[config.mk]
export PLATFORM = ihp-sg13g2
export DESIGN_NAME = radio_pll_responder
export DESIGN_NICKNAME = d
export VERILOG_FILES = /design/src/rtl/radio_pll_responder.sv
export SDC_FILE = /design/constraint.sdc
export NUM_CORES = 1
export LEC_CHECK = 0
export ABC_CLOCK_PERIOD_IN_PS = 1500
export BUFFER_PORTS_ARGS = -buffer_cell sg13g2_buf_2
export CAP_MARGIN = 30
export CORE_AREA = 20 20 83 86
export DETAILED_ROUTE_END_ITERATION = 16
export DIE_AREA = 0 0 103 106
export MAX_ROUTING_LAYER = Metal4
export PLACE_DENSITY = 0.56
export RECOVER_POWER = 50
export SLEW_MARGIN = 20
export SYNTH_ARGS = -nofsm -noshare
export SYNTH_HDL_FRONTEND = slang
export SYNTH_SLANG_ARGS = --single-unit
[constraint.sdc]
create_clock -name ck -period 1.5 [get_ports ck]
set_input_delay 0.45 -clock ck [delete_from_list [all_inputs] [get_ports ck]]
set_output_delay 0.45 -clock ck [all_outputs]
set_load 0.02 [all_outputs]
[src/rtl/radio_pll_responder.sv]
// Radio-domain responder for the timing-engine PLL/RX handshake: models PLL settle
// and RX ramp delays, reports lock, the tArstFs timer-reset pulse, RX readiness and misuse.
module radio_pll_responder #(
   parameter int SETTLE_CYCLES = 16,
   parameter int RXRAMP_CYCLES = 4,
   parameter int CNT_W         = 8
) (
   input  logic ck,
   input  logic arst,
   input  logic isolateIn,
   input  logic radioEnable,
   input  logic radioRxEn,
   output logic pllSettled,
   output logic tArstFs,
   output logic rxReady,
   output logic rxErr
);

   typedef enum logic [2:0] {
      ST_IDLE   = 3'd0,
      ST_SETTLE = 3'd1,
      ST_LOCKED = 3'd2,
      ST_RAMP   = 3'd3,
      ST_RX     = 3'd4
   } state_t;

   // Counter load values: the state is left on the edge after the counter reads zero.
   localparam logic [CNT_W-1:0] SETTLE_LOAD = CNT_W'(SETTLE_CYCLES - 1);
   localparam logic [CNT_W-1:0] RXRAMP_LOAD = CNT_W'(RXRAMP_CYCLES - 1);

   state_t           state_q, state_d;
   logic [CNT_W-1:0] cnt_q, cnt_d;
   logic             pll_q, pll_d;
   logic             tarst_q, tarst_d;
   logic             ready_q, ready_d;
   logic             err_q, err_d;

   // Isolation clamps both requests so a powered-down requester reads as idle.
   logic en, rx;
   assign en = radioEnable & ~isolateIn;
   assign rx = radioRxEn & ~isolateIn;

   always_comb begin
      state_d = state_q;
      cnt_d   = cnt_q;
      case (state_q)
         ST_IDLE: begin
            if (en) begin
               state_d = ST_SETTLE;
               cnt_d   = SETTLE_LOAD;
            end
         end
         ST_SETTLE: begin
            if (!en) begin
               state_d = ST_IDLE;
               cnt_d   = '0;
            end else if (cnt_q == '0) begin
               state_d = ST_LOCKED;
            end else begin
               cnt_d = cnt_q - 1'b1;
            end
         end
         ST_LOCKED: begin
            if (!en) begin
               state_d = ST_IDLE;
               cnt_d   = '0;
            end else if (rx) begin
               state_d = ST_RAMP;
               cnt_d   = RXRAMP_LOAD;
            end
         end
         ST_RAMP: begin
            if (!en) begin
               state_d = ST_IDLE;
               cnt_d   = '0;
            end else if (!rx) begin
               state_d = ST_LOCKED;
               cnt_d   = '0;
            end else if (cnt_q == '0) begin
               state_d = ST_RX;
            end else begin
               cnt_d = cnt_q - 1'b1;
            end
         end
         ST_RX: begin
            if (!en) begin
               state_d = ST_IDLE;
               cnt_d   = '0;
            end else if (!rx) begin
               state_d = ST_LOCKED;
            end
         end
         default: begin
            state_d = ST_IDLE;
            cnt_d   = '0;
         end
      endcase
   end

   // Outputs are decoded from the next state so they change on the same edge as the FSM.
   always_comb begin
      pll_d   = (state_d == ST_LOCKED) || (state_d == ST_RAMP) || (state_d == ST_RX);
      ready_d = (state_d == ST_RX);
      tarst_d = (state_q == ST_SETTLE) && (state_d == ST_LOCKED);
      err_d   = err_q | (rx & ((state_q == ST_IDLE) || (state_q == ST_SETTLE)));
   end

   always_ff @(posedge ck) begin
      if (arst) begin
         state_q <= ST_IDLE;
         cnt_q   <= '0;
         pll_q   <= 1'b0;
         tarst_q <= 1'b0;
         ready_q <= 1'b0;
         err_q   <= 1'b0;
      end else begin
         state_q <= state_d;
         cnt_q   <= cnt_d;
         pll_q   <= pll_d;
         tarst_q <= tarst_d;
         ready_q <= ready_d;
         err_q   <= err_d;
      end
   end

   assign pllSettled = pll_q;
   assign tArstFs    = tarst_q;
   assign rxReady    = ready_q;
   assign rxErr      = err_q;

endmodule
==> results of run 1 <==
-- state kept, by name (all words and copies together) (netlist names) --
signal,cells
tArstFs,1
rxErr,1
state_q,3
pllSettled,1
cnt_q,8
-- per-stage QoR --
stage | instances | area (µm²) | hold WS [ns] | util
global route | 130 | 1690 | 0.326 | 0.449
detailed placement | 127 | 1690 | 0.278 | 0.448
global placement | 127 | 1690 | 0.278 | 0.448
floorplan | 116 | 1650 | 0.263 | -
CTS | 130 | 1720 | 0.301 | 0.455
finish | 130 | 1690 | 0.290 | 0.449
-- logic make-up (layout without fill, tap and decap cells) --
kind of cell,count (synthesis),after routing,synth area share
AND/OR/NAND/NOR,54,54,0.323
AO/OA/AOI/OAI,25,25,0.153
flip-flops,14,14,0.441
buffers and inverters,8,22,0.0665
other,1,14,0.00467
multiplexers,1,1,0.0117
-- synth_stat cells --
library cell	number	area, µm²
nor4_2	2	43.5
nor2b_2	1	12.7
mux2_1	1	18.1
or2_1	3	27.2
buf_16	1	45.4
or4_1	2	29.0
a21o_1	1	12.7
nand2b_2	1	14.5
inv_1	5	27.2
nand3_1	1	9.07
buf_1	1	7.26
nor4_1	2	21.8
nand2_1	7	50.8
and2_1	1	9.07
tiehi	1	7.26
a221oi_1	1	14.5
a21oi_1	14	127
a22oi_1	1	10.8
nor3_1	7	63.5
buf_8	1	23.6
nor2b_1	4	36.3
nor2_1	17	123
nand2b_1	4	36.3
o21ai_1	8	72.6
and4_1	1	14.5
dfrbpq_1	14	686
nand4_1	1	10.9
-- critical path: stages --
cell and delay, ns:
buf_2 0.06, nand2b_1 0.15, or4_1 0.23, nor2b_2 0.14, a21oi_1 0.10, nor4_1 0.15
-- path summary, 6_finish.rpt --
path	end	slack [ns]	from
setup reg to reg	cnt_q[4]	0.27	cnt_q[2]
hold reg to reg	rxErr	0.29	rxErr
hold / removal	rxErr	0.29	rxErr
setup / recovery	cnt_q[3]	0.24	isolateIn
-- final cells by class --
type	instances	share of cell area
Multi-Input combinational cell	80	0.438
Sequential cell	14	0.405
Timing Repair Buffer	14	0.0643
Tie cell	14	0.0600
Clock buffer	3	0.0161
Inverter	5	0.0161
-- routing by layer --
metal	vias up	track usage
Metal4	0	0.00138
Metal5	-	-
Metal1	407	-
Metal2	299	0.0929
Metal3	15	0.0507
-- power by group through the flow --
stage / logic (mW) / registers [mW] / clock network (mW)
floorplan: 0.0561 / 0.538 / 0
global placement: 0.0766 / 0.539 / 0
detailed placement: 0.0764 / 0.539 / 0
CTS: 0.0767 / 0.527 / 0.123
global route: 0.0840 / 0.526 / 0.135
finish: 0.0743 / 0.527 / 0.113
==> results.json, run 1 <==
{
  "worstPathRequired_ns": 1.54,
  "synth_area_per_cell_um2": 15.1,
  "yosysUniqueCellTypes": 27,
  "grt_pass1_wl_mm": 4.17,
  "pwr-share-seq": 0.737,
  "synth_cells": 103,
  "r2r_cells": 6,
  "via_per_inst": 5.55,
  "finClkSkew_ns": 0.00496,
  "synth_warnings": 1,
  "path_class": "in2reg",
  "top_layer_used": "Metal4",
  "leakage_nw": 131,
  "pwr_density_cell_mw_per_mm2": 422,
  "syn_area_mm2": 0.00155,
  "metal3WireLength_um": 988,
  "area_growth_pct": 8.87,
  "drive_gt1_frac": 0.0692,
  "clock_sinks": 14,
  "ctsResizeCount": 0,
  "cp_max_fo": 8,
  "period_minus_slack_ns": 1.26,
  "swShare": 0.177,
  "io_pins": 9,
  "fmax_mhz": 796,
  "setup_ws_ns": 0.244,
  "power.share.clock": 0.159,
  "ir_drop_uv": 2460,
  "yosysSeqAreaShare": 0.441,
  "core_area_mm2": 0.00377,
  "grt_usage": 0.0486,
  "antenna_found_initial": 0,
  "hold_viol_final": 0,
  "drt_pass1_iterations": 4,
  "pre_cts_slack_ns": 0.0829,
  "multi_input_area_um2": 742,
  "intPower_mw": 0.588,
  "crit_arrival_ns": 1.30,
  "insertion_delay_ns": 0.17,
  "timing.final.crit_share": 0.837,
  "cts_buffer_depth": 2,
  "cp-end-kind": "flip-flop",
  "taps": 0,
  "layout_commonest_cell": "nor2_1",
  "grt.overflow.total": 0,
  "ys_ff_latch": 14,
  "die_area_mm2": 0.0109,
  "seq_area_um2": 686,
  "grt_pass1_vias": 756,
  "routedWlPerCell_um": 18.5,
  "hpwl_mm": 1.88,
  "num_rows": 16,
  "cts_inserted_buffers": 3,
  "drc_errors": 0,
  "final_net_count": 137,
  "comb_power_share": 0.104,
  "worstHoldPathCells": 2,
  "die_w_um": 103,
  "wirelength_mm": 2.40,
  "setup-tns-final_ns": 0,
  "via_count": 721,
  "die_h_um": 106,
  "most-common-layout-cells": "nor2_1 (17), a21oi_1 (14), dfrbpq_1 (14), tiehi (14), buf_1 (10)",
  "worst_pin_slew_ns": 0.364,
  "drv_fanout": 0,
  "rsz0062_at_grt": "false",
  "worstSetupStartpointType": "input pin",
  "fillers": 255,
  "htree_levels": 1,
  "ctsRootBufferMaster": "buf_2",
  "io_buffers": 8,
  "place_congestion": 0.553,
  "hold_path_class": "reg2reg",
  "grt_max_degree": 9,
  "finalSetupViolCount": 0,
  "p_switching_mw": 0.127,
  "wl_metal4_um": 98,
  "start_util": 0.412,
  "metal2_length_mm": 1.31,
  "total_power_mw": 0.715,
  "cts_tree": "built",
  "finalMaxSlewViolations": 0,
  "antenna_cells": 0,
  "postRouteAntennaNets": 0,
  "cts_setup_buffers": 0,
  "initialDrtViolationCount": 50,
  "outcome": "finished clean",
  "cap_viol_max_count": 0,
  "clk_pin_slew_ns": 0.08,
  "slew_headroom": 0.855,
  "ctsHoldBuffers": 0
}
(Power assumes the default switching activity.)
==> inputs of run 2 (changes only) <==
--- a/config.mk
+++ b/config.mk
@@ -5,7 +5,7 @@
 export SDC_FILE = /design/constraint.sdc
 export NUM_CORES = 1
 export LEC_CHECK = 0
-export ABC_CLOCK_PERIOD_IN_PS = 1500
+export ABC_CLOCK_PERIOD_IN_PS = 1200
 export BUFFER_PORTS_ARGS = -buffer_cell sg13g2_buf_2
 export CAP_MARGIN = 30
 export CORE_AREA = 20 20 83 86
==> constraint.sdc (replaced) <==
create_clock -name ck -period 1.2 [get_ports ck]
set_input_delay 0.36 -clock ck [delete_from_list [all_inputs] [get_ports ck]]
set_output_delay 0.36 -clock ck [all_outputs]
set_load 0.02 [all_outputs]
==> run 2 against run 1 <==
Cell count rose by 7.7%. Clock-buffer cell count did not move. Flip-flop and latch count did not move. Global-route usage rose by 0.27 points. Die area did not move. Combinational power rose by 43%. Highest routed layer unchanged.
==> results.json, run 2 (synthesis results as in run 1) <==
{
  "outcome": "finished clean",
  "clk_pin_slew_ns": 0.08,
  "finClkSkew_ns": 0.00817,
  "place_congestion": 0.553,
  "grt.overflow.total": 0,
  "final_net_count": 147,
  "path_class": "reg2reg",
  "cp-end-kind": "flip-flop",
  "grt_usage": 0.0513,
  "postPlaceCellArea_mm2": 0.00176,
  "antenna_cells": 0,
  "hpwl_mm": 1.93,
  "worstSetupStartpointType": "flip-flop",
  "io_pins": 9,
  "slew_headroom": 0.902,
  "r2r_slack_ns": 0.10,
  "hold_viol_final": 0,
  "antenna_found_initial": 0,
  "area_growth_pct": 15.1,
  "grt_max_degree": 9,
  "path_cells": "nor4_2 > nand2_1 > nor2b_2 > buf_1 > buf_1 > a21oi_1 > nor2_1",
  "cts_inserted_buffers": 3,
  "grt_pass1_wl_mm": 4.44,
  "cts_buffer_depth": 2,
  "via_count": 766,
  "rr_startpoint": "cnt_q[2]",
  "crit_buf_inv": 2,
  "finalSetupViolCount": 0,
  "layout_commonest_cell": "buf_1",
  "total_power_mw": 0.907,
  "rsz0062_at_grt": "false",
  "num_rows": 16,
  "pwr_density_cell_mw_per_mm2": 507,
  "wirelength_mm": 2.49,
  "htree_levels": 1,
  "hold_path_class": "reg2reg",
  "clock_sinks": 14,
  "postRouteAntennaNets": 0,
  "die_h_um": 106,
  "drt_pass1_iterations": 4,
  "taps": 0,
  "hold_end": "rxErr",
  "die_area_mm2": 0.0109,
  "routedWlPerCell_um": 17.8,
  "r2r_cells": 7,
  "crit_family": "simple AND/OR/NAND/NOR gates",
  "fmax_mhz": 909,
  "leakage_nw": 128,
  "grt_pass1_vias": 796,
  "cap_viol_max_count": 0,
  "most-common-layout-cells": "buf_1 (19), nor2_1 (16), a21oi_1 (14), tiehi (14), dfrbpq_1 (13)",
  "core_area_mm2": 0.00377,
  "initialDrtViolationCount": 35,
  "crit_arrival_ns": 1.17,
  "drc_errors": 0,
  "worstPathRequired_ns": 1.27,
  "cp_slowest_cell": "dfrbpq_1",
  "start_util": 0.412,
  "insertion_delay_ns": 0.18,
  "crit_path_frequent_cell": "buf_1",
  "timing.final.crit_share": 0.917,
  "ctsRootBufferMaster": "buf_2",
  "via_per_inst": 5.47,
  "reg_top3": "cnt_q: 8 flops, state_q: 3 flops",
  "stdcell_area_mm2": 0.00179,
  "period_minus_slack_ns": 1.10,
  "finalMaxSlewViolations": 0,
  "worst_pin_slew_ns": 0.247,
  "ctsHoldBuffers": 0,
  "cts_tree": "built",
  "drv_fanout": 0,
  "min_from": "rxErr",
  "worst_path_largest_cell_delay_ns": 0.25,
  "timing.rr.end": "state_q[0]",
  "largest_reg_flops": 8,
  "io_buffers": 8,
  "cp_max_fo": 8,
  "drive_gt1_frac": 0.100,
  "die_w_um": 103,
  "regMostFlops": "cnt_q",
  "ir_drop_uv": 3030,
  "worstHoldPathCells": 2
}
## run 2: where the power goes
group          internal, mW  switching, mW
logic                0.0461         0.0595
registers             0.645         0.0118
clock network        0.0505         0.0937
total                 0.742          0.165
## run 2: final cells by class
type	instances	area (µm²)
Fill cell	239	1980
Multi-Input combinational cell	80	762
Sequential cell	14	688
Timing Repair Buffer	24	183
Tie cell	14	102
Clock buffer	3	27.2
Inverter	5	27.2
## run 2: worst reg2reg max path, delay by kind of cell, from the launching register on
family / cells / stage delay, ns
and+or+nand+nor: 4 / 0.54
buffers and inverters: 2 / 0.14
DFF: 1 / 0.25
AOI/OAI and AO/OA: 1 / 0.07
## run 2: metrics by stage
step           setup TNS, ns  utilization  hold slack, ns  worst slack (ns)  std cells
2_1_floorplan              0            -           0.263            0.0479        116
3_3_place_gp          -0.238        0.465           0.277           -0.0625        136
3_5_place_dp          -0.370        0.465           0.278           -0.0858        136
4_1_cts                    0        0.473           0.303            0.0868        139
5_1_grt                    0        0.474           0.318           0.00513        140
6_report                   0        0.474           0.297             0.100        140
## run 2: routing by layer
metal | vias up | track usage | wire, µm
Metal5 | - | - | 0
Metal4 | 0 | 0 | 29
Metal3 | 6 | 0.0573 | 1080
Metal2 | 330 | 0.0943 | 1380
Metal1 | 430 | - | -
## run 2: worst max-delay path by stage
stage / start / cells past startpoint / slack (ns) / end
5_1_grt: cnt_q[2] / 7 / 0.005 / state_q[0]
6_report: cnt_q[2] / 7 / 0.10 / state_q[0]
3_5_place_dp: isolateIn / 6 / -0.09 / cnt_q[2]
3_3_place_gp: isolateIn / 6 / -0.06 / cnt_q[2]
4_1_cts: state_q[2] / 5 / 0.09 / cnt_q[2]
2_1_floorplan: isolateIn / 5 / 0.05 / cnt_q[2]
## run 2: timing repair
item,4_1_cts,5_1_grt
endpoints found under the hold margin,0,0
endpoints found under the setup margin,0,1
setup buffers,0,1
resized for setup,0,2
==> inputs of run 3 (changes only) <==
--- a/config.mk
+++ b/config.mk
@@ -12,7 +12,7 @@
 export DETAILED_ROUTE_END_ITERATION = 16
 export DIE_AREA = 0 0 103 106
 export MAX_ROUTING_LAYER = Metal4
-export PLACE_DENSITY = 0.56
+export PLACE_DENSITY = 0.54
 export RECOVER_POWER = 50
 export SLEW_MARGIN = 20
 export SYNTH_ARGS = -nofsm -noshare
==> run 3 against run 2 <==
Flip-flop and latch count did not move. First-iteration DRC count up 63%. Via count rose by 4.2%. Cell count up 0.71%. Highest routed layer unchanged. Largest cell class unchanged. Clock power about the same. Combinational power about the same. Non-clock buffer count rose by 1. Sequential share of layout area down 0.56 points. Final area grew 1.2%. Utilization increased by 0.58 points.
==> results.json, run 3 (synthesis results as in run 1) <==
{
  "drt_pass1_iterations": 4,
  "start_util": 0.412,
  "layoutNonFillerInstCount": 141,
  "grt.overflow.total": 0,
  "fillers": 245,
  "ctsRootBufferMaster": "buf_2",
  "swShare": 0.184,
  "worstPathRequired_ns": 1.27,
  "hpwl_mm": 2.14,
  "postPlaceCellArea_mm2": 0.00179,
  "grt_usage": 0.0552,
  "cp-end-kind": "flip-flop",
  "post-place-cells": 138,
  "worstHoldPathCells": 2,
  "cts_buffer_depth": 2,
  "hold_path_class": "reg2reg",
  "ctsHoldBuffers": 0,
  "p_switching_mw": 0.168,
  "cap_viol_max_count": 0,
  "stdcell_area_mm2": 0.00181,
  "insertion_delay_ns": 0.18,
  "clk_pin_slew_ns": 0.08,
  "antenna_found_initial": 0,
  "place_congestion": 0.587,
  "initialDrtViolationCount": 57,
  "die_area_mm2": 0.0109,
  "slew_headroom": 0.909,
  "routedWlPerCell_um": 19.4,
  "busiest_layer": "Metal2",
  "gr-usage-metal2": 0.0970,
  "cp_max_fo": 7,
  "cts_tree": "built",
  "num_rows": 16,
  "io_pins": 9,
  "outcome": "finished clean",
  "grt_pass1_vias": 851,
  "cts_inserted_buffers": 3,
  "intPower_mw": 0.745,
  "area_growth_pct": 16.5,
  "taps": 0,
  "final_net_count": 148,
  "grt_max_degree": 9,
  "postRouteAntennaNets": 0,
  "io_buffers": 8,
  "drv_fanout": 0,
  "regMostFlops": "cnt_q",
  "via_per_inst": 5.66,
  "power.share.clock": 0.158,
  "reg_top3": "cnt_q: 8 flops, state_q: 3 flops",
  "seq_area_um2": 686,
  "die_w_um": 103,
  "antenna_cells": 0,
  "leakage_nw": 125,
  "clock_sinks": 14,
  "fmax_mhz": 910,
  "via_count": 798,
  "multi_input_area_um2": 762,
  "hold_viol_final": 0,
  "layout_commonest_cell": "buf_1",
  "r2r_cells": 6,
  "rsz0062_at_grt": "false",
  "worstSetupStartpointType": "flip-flop",
  "path_class": "reg2reg",
  "drc_errors": 0,
  "timing.final.crit_share": 0.916,
  "cts_setup_buffers": 0,
  "grt_util_metal4": 0.00138,
  "finalSetupViolCount": 0,
  "grt_pass1_wl_mm": 4.80,
  "largest_reg_flops": 8,
  "pwr-share-seq": 0.723,
  "ctsResizeCount": 0,
  "pwr_density_cell_mw_per_mm2": 504,
  "finalMaxSlewViolations": 0,
  "comb_power_share": 0.119,
  "worst_pin_slew_ns": 0.228,
  "most-common-layout-cells": "buf_1 (19), nor2_1 (16), a21oi_1 (14), dfrbpq_1 (14), tiehi (14)",
  "ir_drop_uv": 2380,
  "core_area_mm2": 0.00377,
  "htree_levels": 1,
  "wirelength_mm": 2.74,
  "finClkSkew_ns": 0.00233,
  "period_minus_slack_ns": 1.10,
  "die_h_um": 106,
  "crit_arrival_ns": 1.17,
  "drive_gt1_frac": 0.0993,
  "grtUsagemetal3": 0.0639
}
run 3: cell types whose count changed in the layout (fill, tap and decap cells not counted):
cell      delta
dfrbpq_2     -1
buf_8        +1
dfrbpq_1     +1
run 3: cell type report:
type | count | share of cell area
flip-flops and latches | 14 | 0.379
multi-input cells | 80 | 0.421
clock buffers | 3 | 0.0150
repair buffers | 25 | 0.114
tie cells | 14 | 0.0561
inverters | 5 | 0.0150
run 3: critical path, cell delays in order (launching register included):
cell	delay (ns)
dfrbpq_1	0.27
nor4_2	0.22
nand2_1	0.13
nor2b_2	0.14
buf_1	0.09
a21oi_1	0.10
nor3_1	0.05
run 3: worst paths after layout:
kind | start | to | slack, ns
setup reg to reg | cnt_q[0] | cnt_q[0] | 0.10
hold reg to reg | cnt_q[7] | cnt_q[7] | 0.30
hold / removal | cnt_q[7] | cnt_q[7] | 0.30
setup / recovery | cnt_q[0] | cnt_q[0] | 0.10
run 3: per-layer routing:
layer / wire [µm] / share of wire
Metal2: 1400 / 0.51
Metal3: 1260 / 0.46
Metal4: 74 / 0.027
Metal5: 0 / 0
run 3: power groups by stage:
stage / sequential, mW / combinational [mW] / clock (mW)
after floorplan: 0.672 / 0.0701 / 0
final: 0.660 / 0.108 / 0.144
after global placement: 0.673 / 0.108 / 0
after detailed placement: 0.675 / 0.108 / 0
after global routing: 0.659 / 0.122 / 0.165
after CTS: 0.659 / 0.108 / 0.152
run 3: metrics by stage:
stage          utilization  hold slack [ns]  setup TNS (ns)  setup WS, ns  total power, mW
2_1_floorplan            -            0.263               0        0.0479            0.742
4_1_cts              0.481            0.301               0        0.0998            0.919
3_5_place_dp         0.474            0.277          -0.308       -0.0661            0.783
6_report             0.480            0.296               0         0.101            0.913
5_1_grt              0.480            0.318               0       0.00447            0.946
3_3_place_gp         0.474            0.279          -0.234       -0.0565            0.781
